`src/rtl/cypher.sv`:
```
// rtl/cypher.sv - LFSR-pad stream cipher: one load yields msg XOR pad after N clock edges.
// The same operation encrypts and decrypts.
module cypher #(
  parameter int MSG_SIZE = 32,
  parameter int KEY_SIZE = 4,
  parameter logic [KEY_SIZE-1:0] TAPS = 4'b1100
) (
  input  logic                clk,
  input  logic                rst,
  input  logic                load,
  input  logic [MSG_SIZE-1:0] msg,
  input  logic [KEY_SIZE-1:0] key,
  output logic [MSG_SIZE-1:0] out,
  output logic                valid,
  output logic                busy
);

  localparam int N     = MSG_SIZE / KEY_SIZE;
  localparam int CNT_W = (N > 1) ? $clog2(N) : 1;
  localparam logic [CNT_W-1:0] LAST = CNT_W'(N - 1);

  typedef enum logic {IDLE, GEN} state_t;

  state_t              state;
  logic [MSG_SIZE-1:0] msg_reg;
  logic [MSG_SIZE-1:0] pad;
  logic [MSG_SIZE-1:0] pad_next;
  logic [KEY_SIZE-1:0] lfsr;
  logic [KEY_SIZE-1:0] lfsr_next;
  logic [CNT_W-1:0]    cnt;
  logic                fb;

  always_comb begin
    fb        = ^(lfsr & TAPS);
    lfsr_next = {lfsr[KEY_SIZE-2:0], fb};
  end

  // Pad with the current LFSR value dropped into chunk cnt; the final edge uses this
  // directly so the last chunk reaches out on the same edge it is generated.
  always_comb begin
    pad_next = pad;
    for (int i = 0; i < N; i++) begin
      if (cnt == CNT_W'(i)) begin
        pad_next[i*KEY_SIZE +: KEY_SIZE] = lfsr;
      end
    end
  end

  always_ff @(posedge clk or posedge rst) begin
    if (rst) begin
      state   <= IDLE;
      msg_reg <= '0;
      pad     <= '0;
      lfsr    <= '0;
      cnt     <= '0;
      out     <= '0;
      valid   <= 1'b0;
      busy    <= 1'b0;
    end else if (load) begin
      // A load in any state (re)starts generation; out keeps its last result.
      state   <= GEN;
      msg_reg <= msg;
      pad     <= '0;
      lfsr    <= (key == '0) ? KEY_SIZE'(1) : key;
      cnt     <= '0;
      valid   <= 1'b0;
      busy    <= 1'b1;
    end else if (state == GEN) begin
      pad  <= pad_next;
      lfsr <= lfsr_next;
      cnt  <= cnt + 1'b1;
      if (cnt == LAST) begin
        out   <= msg_reg ^ pad_next;
        valid <= 1'b1;
        busy  <= 1'b0;
        state <= IDLE;
      end
    end
  end

endmodule

```
`config.mk`:
```
export PLATFORM = ihp-sg13g2
export DESIGN_NAME = cypher
export DESIGN_NICKNAME = d
export VERILOG_FILES = /design/src/rtl/cypher.sv
export SDC_FILE = /design/constraint.sdc
export NUM_CORES = 1
export LEC_CHECK = 0
export ABC_AREA = 0
export BUFFER_PORTS_ARGS = -buffer_cell sg13g2_buf_2
export CELL_PAD_IN_SITES_DETAIL_PLACEMENT = 0
export CELL_PAD_IN_SITES_GLOBAL_PLACEMENT = 1
export CORE_MARGIN = 22
export CORE_UTILIZATION = 50
export CTS_CLUSTER_SIZE = 8
export DETAILED_ROUTE_END_ITERATION = 16
export PLACE_DENSITY_LB_ADDON = 0.12
export REMOVE_ABC_BUFFERS = 1
export SLEW_MARGIN = 5
export SYNTH_ARGS = -nofsm -noshare
export SYNTH_HDL_FRONTEND = slang
export SYNTH_SLANG_ARGS = --single-unit
```
`constraint.sdc`:
```
create_clock -name clk -period 5.95 [get_ports clk]
set_input_delay 0.8925 -clock clk [delete_from_list [all_inputs] [get_ports clk]]
set_output_delay 0.8925 -clock clk [all_outputs]
set_load 0.05 [all_outputs]
```
After elaboration in Yosys (flattened, before gate mapping)
Index checks and enable logic that the tools add are counted.

Bits in registers: 106. Bits in latches: 0. Memory bits (writable): 0. ROM bits: 0. Input port bits: 39. Output and inout bits: 34. Word-level logic and storage cells: 49. Memories: 0.

Add/subtract/negate cells: 1. Multipliers: 0. Div/mod/pow operators: 0. $lt $le $gt $ge: 0. Eq/ne operators: 7. Shift-type cells: 0. Muxes and demuxes: 24. Bitwise logic cells: 2. Reductions and logical operators: 7.

Operators by type and width (number): 32-bit 2-to-1 mux (2); 4-bit 2-to-1 mux (11); 32-bit XOR (1); 3-bit equality test, second input constant (4); 1-bit 2-to-1 mux (9); 3-bit by 2-bit equality test with 1-bit output, second input constant (2); 3-bit 2-to-1 mux (2); 4-bit zero test (1); 2-bit nonzero test (2); 4-bit XOR reduction (1); 3-bit by 1-bit adder with 3-bit output, second input constant (1); 3-bit by 1-bit equality test with 1-bit output, second input constant (1); 3-bit zero test (1); 3-bit AND reduction (1); 2-bit AND reduction (1); 1-bit NOT (1).

Longest topological paths before layout
Gate-level depths: netlist (run 1).

Depth after elaboration: 4. Mapped depth: 9. Depth with buffers taken out: 4.

Least setup slack after synthesis (run 1)
Ideal clock, no wire load.

Path kind: input to register. Start: input port load. End: register msg_reg[0]. Setup time: 0.122 ns. Data arrival time: 1.539 ns. Required time: 5.828 ns. Slack: 4.289 ns. Stages: 4. Path buffers: 3. Path through: buf_1 buf_1 buf_1 mux2_1.

RTL lines: start: declaration (RTL line 10) `input logic load,`; end signal: assignment (RTL line 62) `msg_reg <= msg;`; end: declaration (RTL line 25) `logic [MSG_SIZE-1:0] msg_reg;`.

No word-level cell between the ends.

Worst setup path in the final report (run 1)
Start: register cnt[0]. End: register out[0].

Cells in the longest elaborated chain, start to end: 3. Elaborated cells between the ends (all ways): 5. Classes of those cells: 1 x eq/ne; 1 x mux; 1 x bitwise; 2 x reduce/logical.

Ends and longest elaborated chain: start: declaration (RTL line 30) `logic [CNT_W-1:0] cnt;`; start signal: assignment (RTL line 71) `cnt <= cnt + 1'b1;`; 3-bit zero test (RTL line 43) `if (cnt == CNT_W'(i)) begin`; 4-bit 2-to-1 mux (RTL line 43); 32-bit XOR (RTL line 73) `out <= msg_reg ^ pad_next;`; end signal: assignment (RTL line 73); end: declaration (RTL line 13) `output logic [MSG_SIZE-1:0] out,`.

Several ways; a longest one is shown, not always the timed one. A chain may end at the register's enable or synchronous reset.

==> run_results.csv, run 1 <==
group,metric,value,unit
clocking,cts_num_sinks,102,
power_and_ir_drop,ir_worst_vdd,1.35,mV
route,dr_wl_metal3,7570,um
logic_synthesis,synth_seq_area_share,0.554,
power_and_ir_drop,power-per-cell-area,162,nW/um^2
worst_setup_path,cp_data_arrival_time,2120,ps
sta,grt_setup_unrepaired,"false",
global_routing,grt_use_total,0.0698,
power_and_ir_drop,p_sw,347,uW
job,maxCapViolations,0,
logic_synthesis,ys_ff_latch,102,
power_and_ir_drop,power_frac_seq,0.628,
power_and_ir_drop,switching_share,0.211,
die,initial_utilization,0.509,
logic_synthesis,muxShareOfSynthArea,0.111,
sta,finalSetupViolCount,0,
layout,area_growth,12.4,%
logic_synthesis,yosysWarnings,1,
logic_synthesis,avgSynthCellArea,18.3,um^2
run_status,status,"finished, violations left",
clocking,cts_buffer_depth,2,
die,fp-row-count,35,
global_routing,grt_max_degree,17,
clocking,cts-root-buf,"buf_4",
global_routing,grtUsagemetal4,0,
global_routing,grt.metal3_usage,0.117,
die,dieHeight,178,um
route,drtIter0Drc,105,
die,io_pins,73,
logic_synthesis,synth_cells,494,
clocking,cts_resized,0,
die,tap_cells,0,
layout,layout.nets,639,
sta,hold_viol_final,0,
global_routing,grt_pass1_vias,3905,
clocking,numCtsBuffers,17,
min_path,min_from,"out[3]",
layout,layout_common_cells,"dfrbpq_1 (102), buf_2 (72), nand2_1 (66), o21ai_1 (59)",
sta,post-route-period-util,0.322,
route,wl_metal2,8490,um
sta,clock.fmax,522,MHz
route,drc_errors,0,
sta,finalClockSkew,8.36,ps
layout,seq_area,5000,um^2
logic_synthesis,synth-simple-area-share,0.149,
route,wl,16200,um
sta,worst_slack,4030,ps
sta,worst_slew_pin_slew,501,ps
sta,report.final.slew_viol_count,0,
clocking,holdBufCountCts,0,
placed_design,hpwl,12400,um
route,dr_total_vias,3677,
min_path,hold_depth,2,
global_routing,grt_util_metal2,0.167,
logic_synthesis,synth_compound_area_frac,0.0893,
worst_setup_path,r2r-end,"out[0]",
sta,finalSetupTns,0,ps
run_status,violations,"max-fanout violations",
die,dieWidth,178,um
min_path,hold_class,"flip-flop to flip-flop",
worst_setup_path,timing.rr.start,"cnt[0]",
route,ant_nets,0,
logic_synthesis,syn-cell-area,9020,um^2
worst_setup_path,crit_fanout,8,
global_routing,busiest_layer,"Metal2",
sta,min_period,1920,ps
layout,drive_gt1_frac,0.148,
sta,drv_fanout,1,
power_and_ir_drop,internal_power,1300,uW
route,dr_wl_metal4,132,um
power_and_ir_drop,combinationalPowerShare,0.141,
global_routing,overflow,0,
min_path,min_to,"out[3]",
layout,n_fill_cell,985,
clocking,cts_max_level,4,
worst_setup_path,path_class,"flip-flop to flip-flop",
logic_synthesis,synthXorXnorAreaFrac,0.0354,
die,dieArea,31800,um^2
route,via_per_inst,6.05,
placed_design,routabilityCongestion,0.519,
logic_synthesis,synth_comb_area_leader,"simple AND/OR/NAND/NOR gates",
die,core-area,17700,um^2
placed_design,port_buffers,72,
worst_setup_path,end_kind,"flip-flop",
worst_setup_path,cp.required,6150,ps
layout,final_common_cell,"dfrbpq_1",
clocking,post-cts-setup-buffers,0,
clocking,cts_tree,"done",
worst_setup_path,reg2reg_depth,7,
worst_setup_path,critPathLaunchType,"flip-flop",
layout,final_cells,608,
placed_design,dp_slack,3740,ps
clocking,insertion_delay,340,ps
layout,diodes,0,
route,firstDrtPassIters,4,
layout,multi_input_area,3470,um^2
power_and_ir_drop,p_leak,0.522,uW
global_routing,antenna_found_initial,0,
worst_setup_path,rrSetupSlack,4030,ps
clocking,path_clk_slew,40,ps
route,wl_per_cell,26.6,um
placed_design,place_inst,581,
logic_synthesis,synth_cell_types,22,
power_and_ir_drop,clkPwrFrac,0.231,
global_routing,grt_pass1_wl,25300,um
sta,maxSlewHeadroom,0.800,
-- power by group through the flow --
stage	sequential (uW)	clock, uW	combinational (uW)
4_1_cts	1030	389	236
3_3_place_gp	1040	0	233
2_1_floorplan	1100	0	89.9
6_report	1030	380	232
3_5_place_dp	1040	0	235
5_1_grt	1040	412	252
-- synthesized netlist by cell type --
library cell    n  area [um^2]
dfrbpq_1      102         5000
nor3_2          1         16.3
a21o_1          2         25.4
mux2_1         55          998
xnor2_1        22          319
nand3_1        13          118
nor3_1         25          227
o21ai_1        59          535
a21oi_1        27          245
inv_1          32          174
buf_8           2         47.2
or2_1           4         36.3
nor2b_1        10         90.7
buf_4           7          102
buf_2           5         45.4
or4_1          12          174
nand2_1        66          479
buf_1          26          189
nand2b_1        5         45.4
nand3b_1        3         38.1
nand4_1         1         10.9
nor2_1         15          109
-- routing by layer --
metal,share of wire,vias to the layer above
Metal1,-,1960
Metal2,0.52,1690
Metal3,0.47,27
Metal4,0.0082,0
Metal5,0,-
-- worst max-delay path, stage by stage (launching register included) --
cell	delay, ps
dfrbpq_1	260
nand4_1	470
or2_1	280
buf_1	170
buf_1	160
buf_1	160
buf_1	160
o21ai_1	120
-- per-stage QoR --
stage               hold WS (ps)  cell area [um^2]  power (uW)  utilization
detailed placement           278              9690        1280        0.547
global route                 300             10100        1700        0.572
global placement             272              9690        1270        0.547
floorplan                    271              8640        1190            -
finish                       284             10100        1640        0.572
CTS                          289             10100        1660        0.572
-- kinds of logic (layout without fill, tap and decap cells) --
kind of cell,Yosys count,count (layout)
AOI/OAI and AO/OA,88,88
xor gates and xnor gates,22,22
buffers and inverters,72,186
DFF,102,102
muxes,55,55
and+or+nand+nor,155,155
-- area by class of cell --
cell class,count,share of cell area
sequential,102,0.493
clock inverter,10,0.00537
inverter,32,0.0172
clock buffer,17,0.0387
timing repair buffer,127,0.104
multi-input combinational,320,0.342
-- worst max-delay path by stage --
| stage | cells past startpoint | slack, ps | startpoint | end |
|---|---|---|---|---|
| floorplan | 1 | 3090 | rst | busy |
| global placement | 6 | 3780 | rst | pad[24] |
| detailed placement | 6 | 3740 | rst | msg_reg[26] |
| CTS | 7 | 4020 | cnt[0] | out[0] |
| global route | 7 | 3800 | cnt[0] | out[24] |
| finish | 7 | 4030 | cnt[0] | out[0] |
Power figures use the tool's default switching activity.
==> inputs of run 2 (changes only) <==
--- a/config.mk
+++ b/config.mk
@@ -5,12 +5,12 @@
 export SDC_FILE = /design/constraint.sdc
 export NUM_CORES = 1
 export LEC_CHECK = 0
-export ABC_AREA = 0
+export ABC_AREA = 1
 export BUFFER_PORTS_ARGS = -buffer_cell sg13g2_buf_2
 export CELL_PAD_IN_SITES_DETAIL_PLACEMENT = 0
 export CELL_PAD_IN_SITES_GLOBAL_PLACEMENT = 1
 export CORE_MARGIN = 22
-export CORE_UTILIZATION = 50
+export CORE_UTILIZATION = 45
 export CTS_CLUSTER_SIZE = 8
 export DETAILED_ROUTE_END_ITERATION = 16
 export PLACE_DENSITY_LB_ADDON = 0.12
==> constraint.sdc (replaced) <==
create_clock -name clk -period 2 [get_ports clk]
set_input_delay 0.3 -clock clk [delete_from_list [all_inputs] [get_ports clk]]
set_output_delay 0.3 -clock clk [all_outputs]
set_load 0.05 [all_outputs]
==> run 2 against run 1 <==
The flow still finishes with violations (max-fanout violations). Routed wire length increased by 16%. Via count grew 19%. Critical path depth up 2. Global-route usage is 0.31 points higher. Synthesized cell count grew 30%. Core utilization shrank 4.4 points. Hold slack lost 120 ps. Count of clock-buffer cells in the layout did not move. Maximum frequency rose by 32%. Setup slack got worse by 3500 ps. First-iteration DRC count up 41%. Power grew to 4.3 times the previous value. Largest cell class unchanged.
==> run_results.csv, run 2 <==
group,metric,value,unit
run_status,status,"finished, violations left",
run_status,violations,"max-fanout violations",
logic_synthesis,yosys.area.top_type,"dfrbpq_1",
route,firstDrtPassIters,4,
placed_design,hpwl,14700,um
global_routing,grt_pass1_wl,29800,um
worst_setup_path,crit_path_top_delay_cell,"dfrbpq_1",
sta,drv_fanout,1,
logic_synthesis,avgSynthCellArea,14.7,um^2
worst_setup_path,end_kind,"flip-flop",
clocking,cts-root-buf,"buf_8",
sta,post-route-period-util,0.729,
clocking,cts_num_sinks,106,
global_routing,overflow,0,
logic_synthesis,yosys-top-cells-area,"dfrbpq_1 (55%), nand2_1 (18%), nand3_1 (9.4%)",
clocking,cts_buffer_depth,2,
worst_setup_path,critPathMaxStageDelay,250,ps
worst_setup_path,cp.required,2180,ps
die,fp-row-count,38,
min_path,hold_class,"primary input to flip-flop",
logic_synthesis,ys_top_cells_by_count,"nand2_1 (239), dfrbpq_1 (106), nand3_1 (97)",
placed_design,place_area,10200,um^2
route,wl_per_cell,24.5,um
clocking,holdBufCountCts,0,
layout,final_common_cell,"nand2_1",
route,drc_errors,0,
sta,maxSlewHeadroom,0.885,
job,maxCapViolations,0,
global_routing,grt_pass1_vias,4596,
die,dieArea,35600,um^2
placed_design,port_buffers,72,
logic_synthesis,synth_cells,641,
worst_setup_path,crit_fanout,8,
die,initial_utilization,0.453,
sta,worst_slew_pin_slew,288,ps
worst_setup_path,path_class,"flip-flop to flip-flop",
clocking,insertion_delay,300,ps
layout,diodes,0,
worst_setup_path,crit_chain,"nand3_1 -> nor2_2 -> inv_2 -> nor2_2 -> inv_4 -> buf_1 -> buf_1 -> nand2_1 -> nand2_1",
logic_synthesis,synth-main-ff-cell,"dfrbpq_1",
sta,clock.fmax,686,MHz
worst_setup_path,cp_num_buf_inv,4,
route,drtIter0Drc,148,
layout,drive_gt1_frac,0.126,
layout,multi_input_area,3450,um^2
power_and_ir_drop,ir_worst_vdd,14.6,mV
layout,seq_area,5190,um^2
clocking,post-cts-setup-buffers,0,
worst_setup_path,critPathLaunchType,"flip-flop",
clocking,cts_resized,0,
sta,grt_setup_unrepaired,"false",
clocking,cts_max_level,4,
placed_design,routabilityCongestion,0.510,
route,via_per_inst,5.71,
die,dieWidth,189,um
logic_synthesis,synth_cell_types,19,
sta,finalClockSkew,5.50,ps
route,wl_metal2,9930,um
die,core-area,20800,um^2
worst_setup_path,critical-path-top-delay-family,"simple AND/OR/NAND/NOR gates",
die,dieHeight,189,um
layout,n_fill_cell,1237,
power_and_ir_drop,power-per-cell-area,640,nW/um^2
logic_synthesis,yosysWarnings,1,
sta,hold_viol_final,0,
logic_synthesis,synth_most_common_cell,"nand2_1",
layout,layout.nets,804,
logic_synthesis,ys_ff_latch,106,
die,tap_cells,0,
route,dr_wl_metal3,8610,um
layout,final_cells,769,
route,dr_total_vias,4389,
route,ant_nets,0,
global_routing,grt_max_degree,17,
layout,layout_common_cells,"nand2_1 (239), dfrbpq_1 (106), nand3_1 (97), inv_1 (82), buf_2 (75)",
clocking,cts_tree,"done",
placed_design,place_inst,746,
clocking,numCtsBuffers,17,
global_routing,antenna_found_initial,0,
layout,stdcell_area,11000,um^2
sta,min_period,1460,ps
clocking,path_clk_slew,30,ps
worst_setup_path,cp_data_arrival_time,1630,ps
layout,area_growth,16.5,%
power_and_ir_drop,p_leak,0.658,uW
sta,report.final.slew_viol_count,0,
route,wl,18800,um
logic_synthesis,synth_top_cell_area_share,0.552,
route,dr_wl_metal4,265,um
logic_synthesis,synth_seq_area_share,0.552,
sta,finalSetupViolCount,0,
logic_synthesis,syn-cell-area,9410,um^2
die,io_pins,73,
global_routing,grt_use_total,0.0730,
run 2: cell count changes after synthesis, moves of 12 or more:
cell / delta
inv_1: +44
nand2_1: +173
mux2_1: -55
xnor2_1: -22
nor3_1: -23
a21oi_1: -23
or4_1: -12
nand3_1: +84
run 2: cells by family after synthesis:
logic type	count (synthesis)	share of synthesized area
and+or+nand+nor	353	0.294
buffers and inverters	107	0.0814
DFF	106	0.552
AOI/OAI and AO/OA	75	0.0733
run 2: path summary, 6_finish.rpt:
path / startpoint / endpoint / slack (ps) / depth (start not counted)
setup / recovery: cnt[1] / out[2] / 540 / 9
hold / removal: msg[11] / msg_reg[11] / 160 / 3
setup reg to reg: cnt[1] / out[2] / 540 / 9
hold reg to reg: pad[6] / pad[6] / 290 / 2
max in group asynchronous: rst / msg_reg[9] / 1090 / 4
min in group asynchronous: rst / msg_reg[0] / 410 / 2
run 2: power by group:
part,switching [uW],internal (uW)
clock network,619,1210
registers,167,3510
logic,1060,451
run 2: per-stage QoR:
step	util	worst slack, ps	power (uW)	setup TNS [ps]	hold slack (ps)
after CTS	0.529	526	7070	0	138
final	0.529	543	7020	0	165
after floorplan	-	-330	4740	-34950	266
after global placement	0.491	649	5210	0	278
after global routing	0.529	327	7320	0	129
after detailed placement	0.491	560	5230	0	281
run 2: area by class of cell:
cell class                      count  share of cell area
Clock buffer                       17              0.0683
Sequential cell                   106               0.473
Inverter                           78              0.0394
Multi-Input combinational cell    428               0.315
Timing Repair Buffer              134               0.101
Clock inverter                      6             0.00298
run 2: layer usage:
metal   vias up  part of all wire  GRT usage
Metal5        -                 0          0
Metal3       43              0.46      0.120
Metal4        0             0.014          0
Metal2     1974              0.53      0.178
Metal1     2372                 -          -
run 2: tightest hold or removal path, delay by kind of cell:
| family | cells | cell delay [ps] |
|---|---|---|
| AND/OR/NAND/NOR | 1 | 30 |
| AO/OA/AOI/OAI | 1 | 40 |
| buffers and inverters | 1 | 60 |
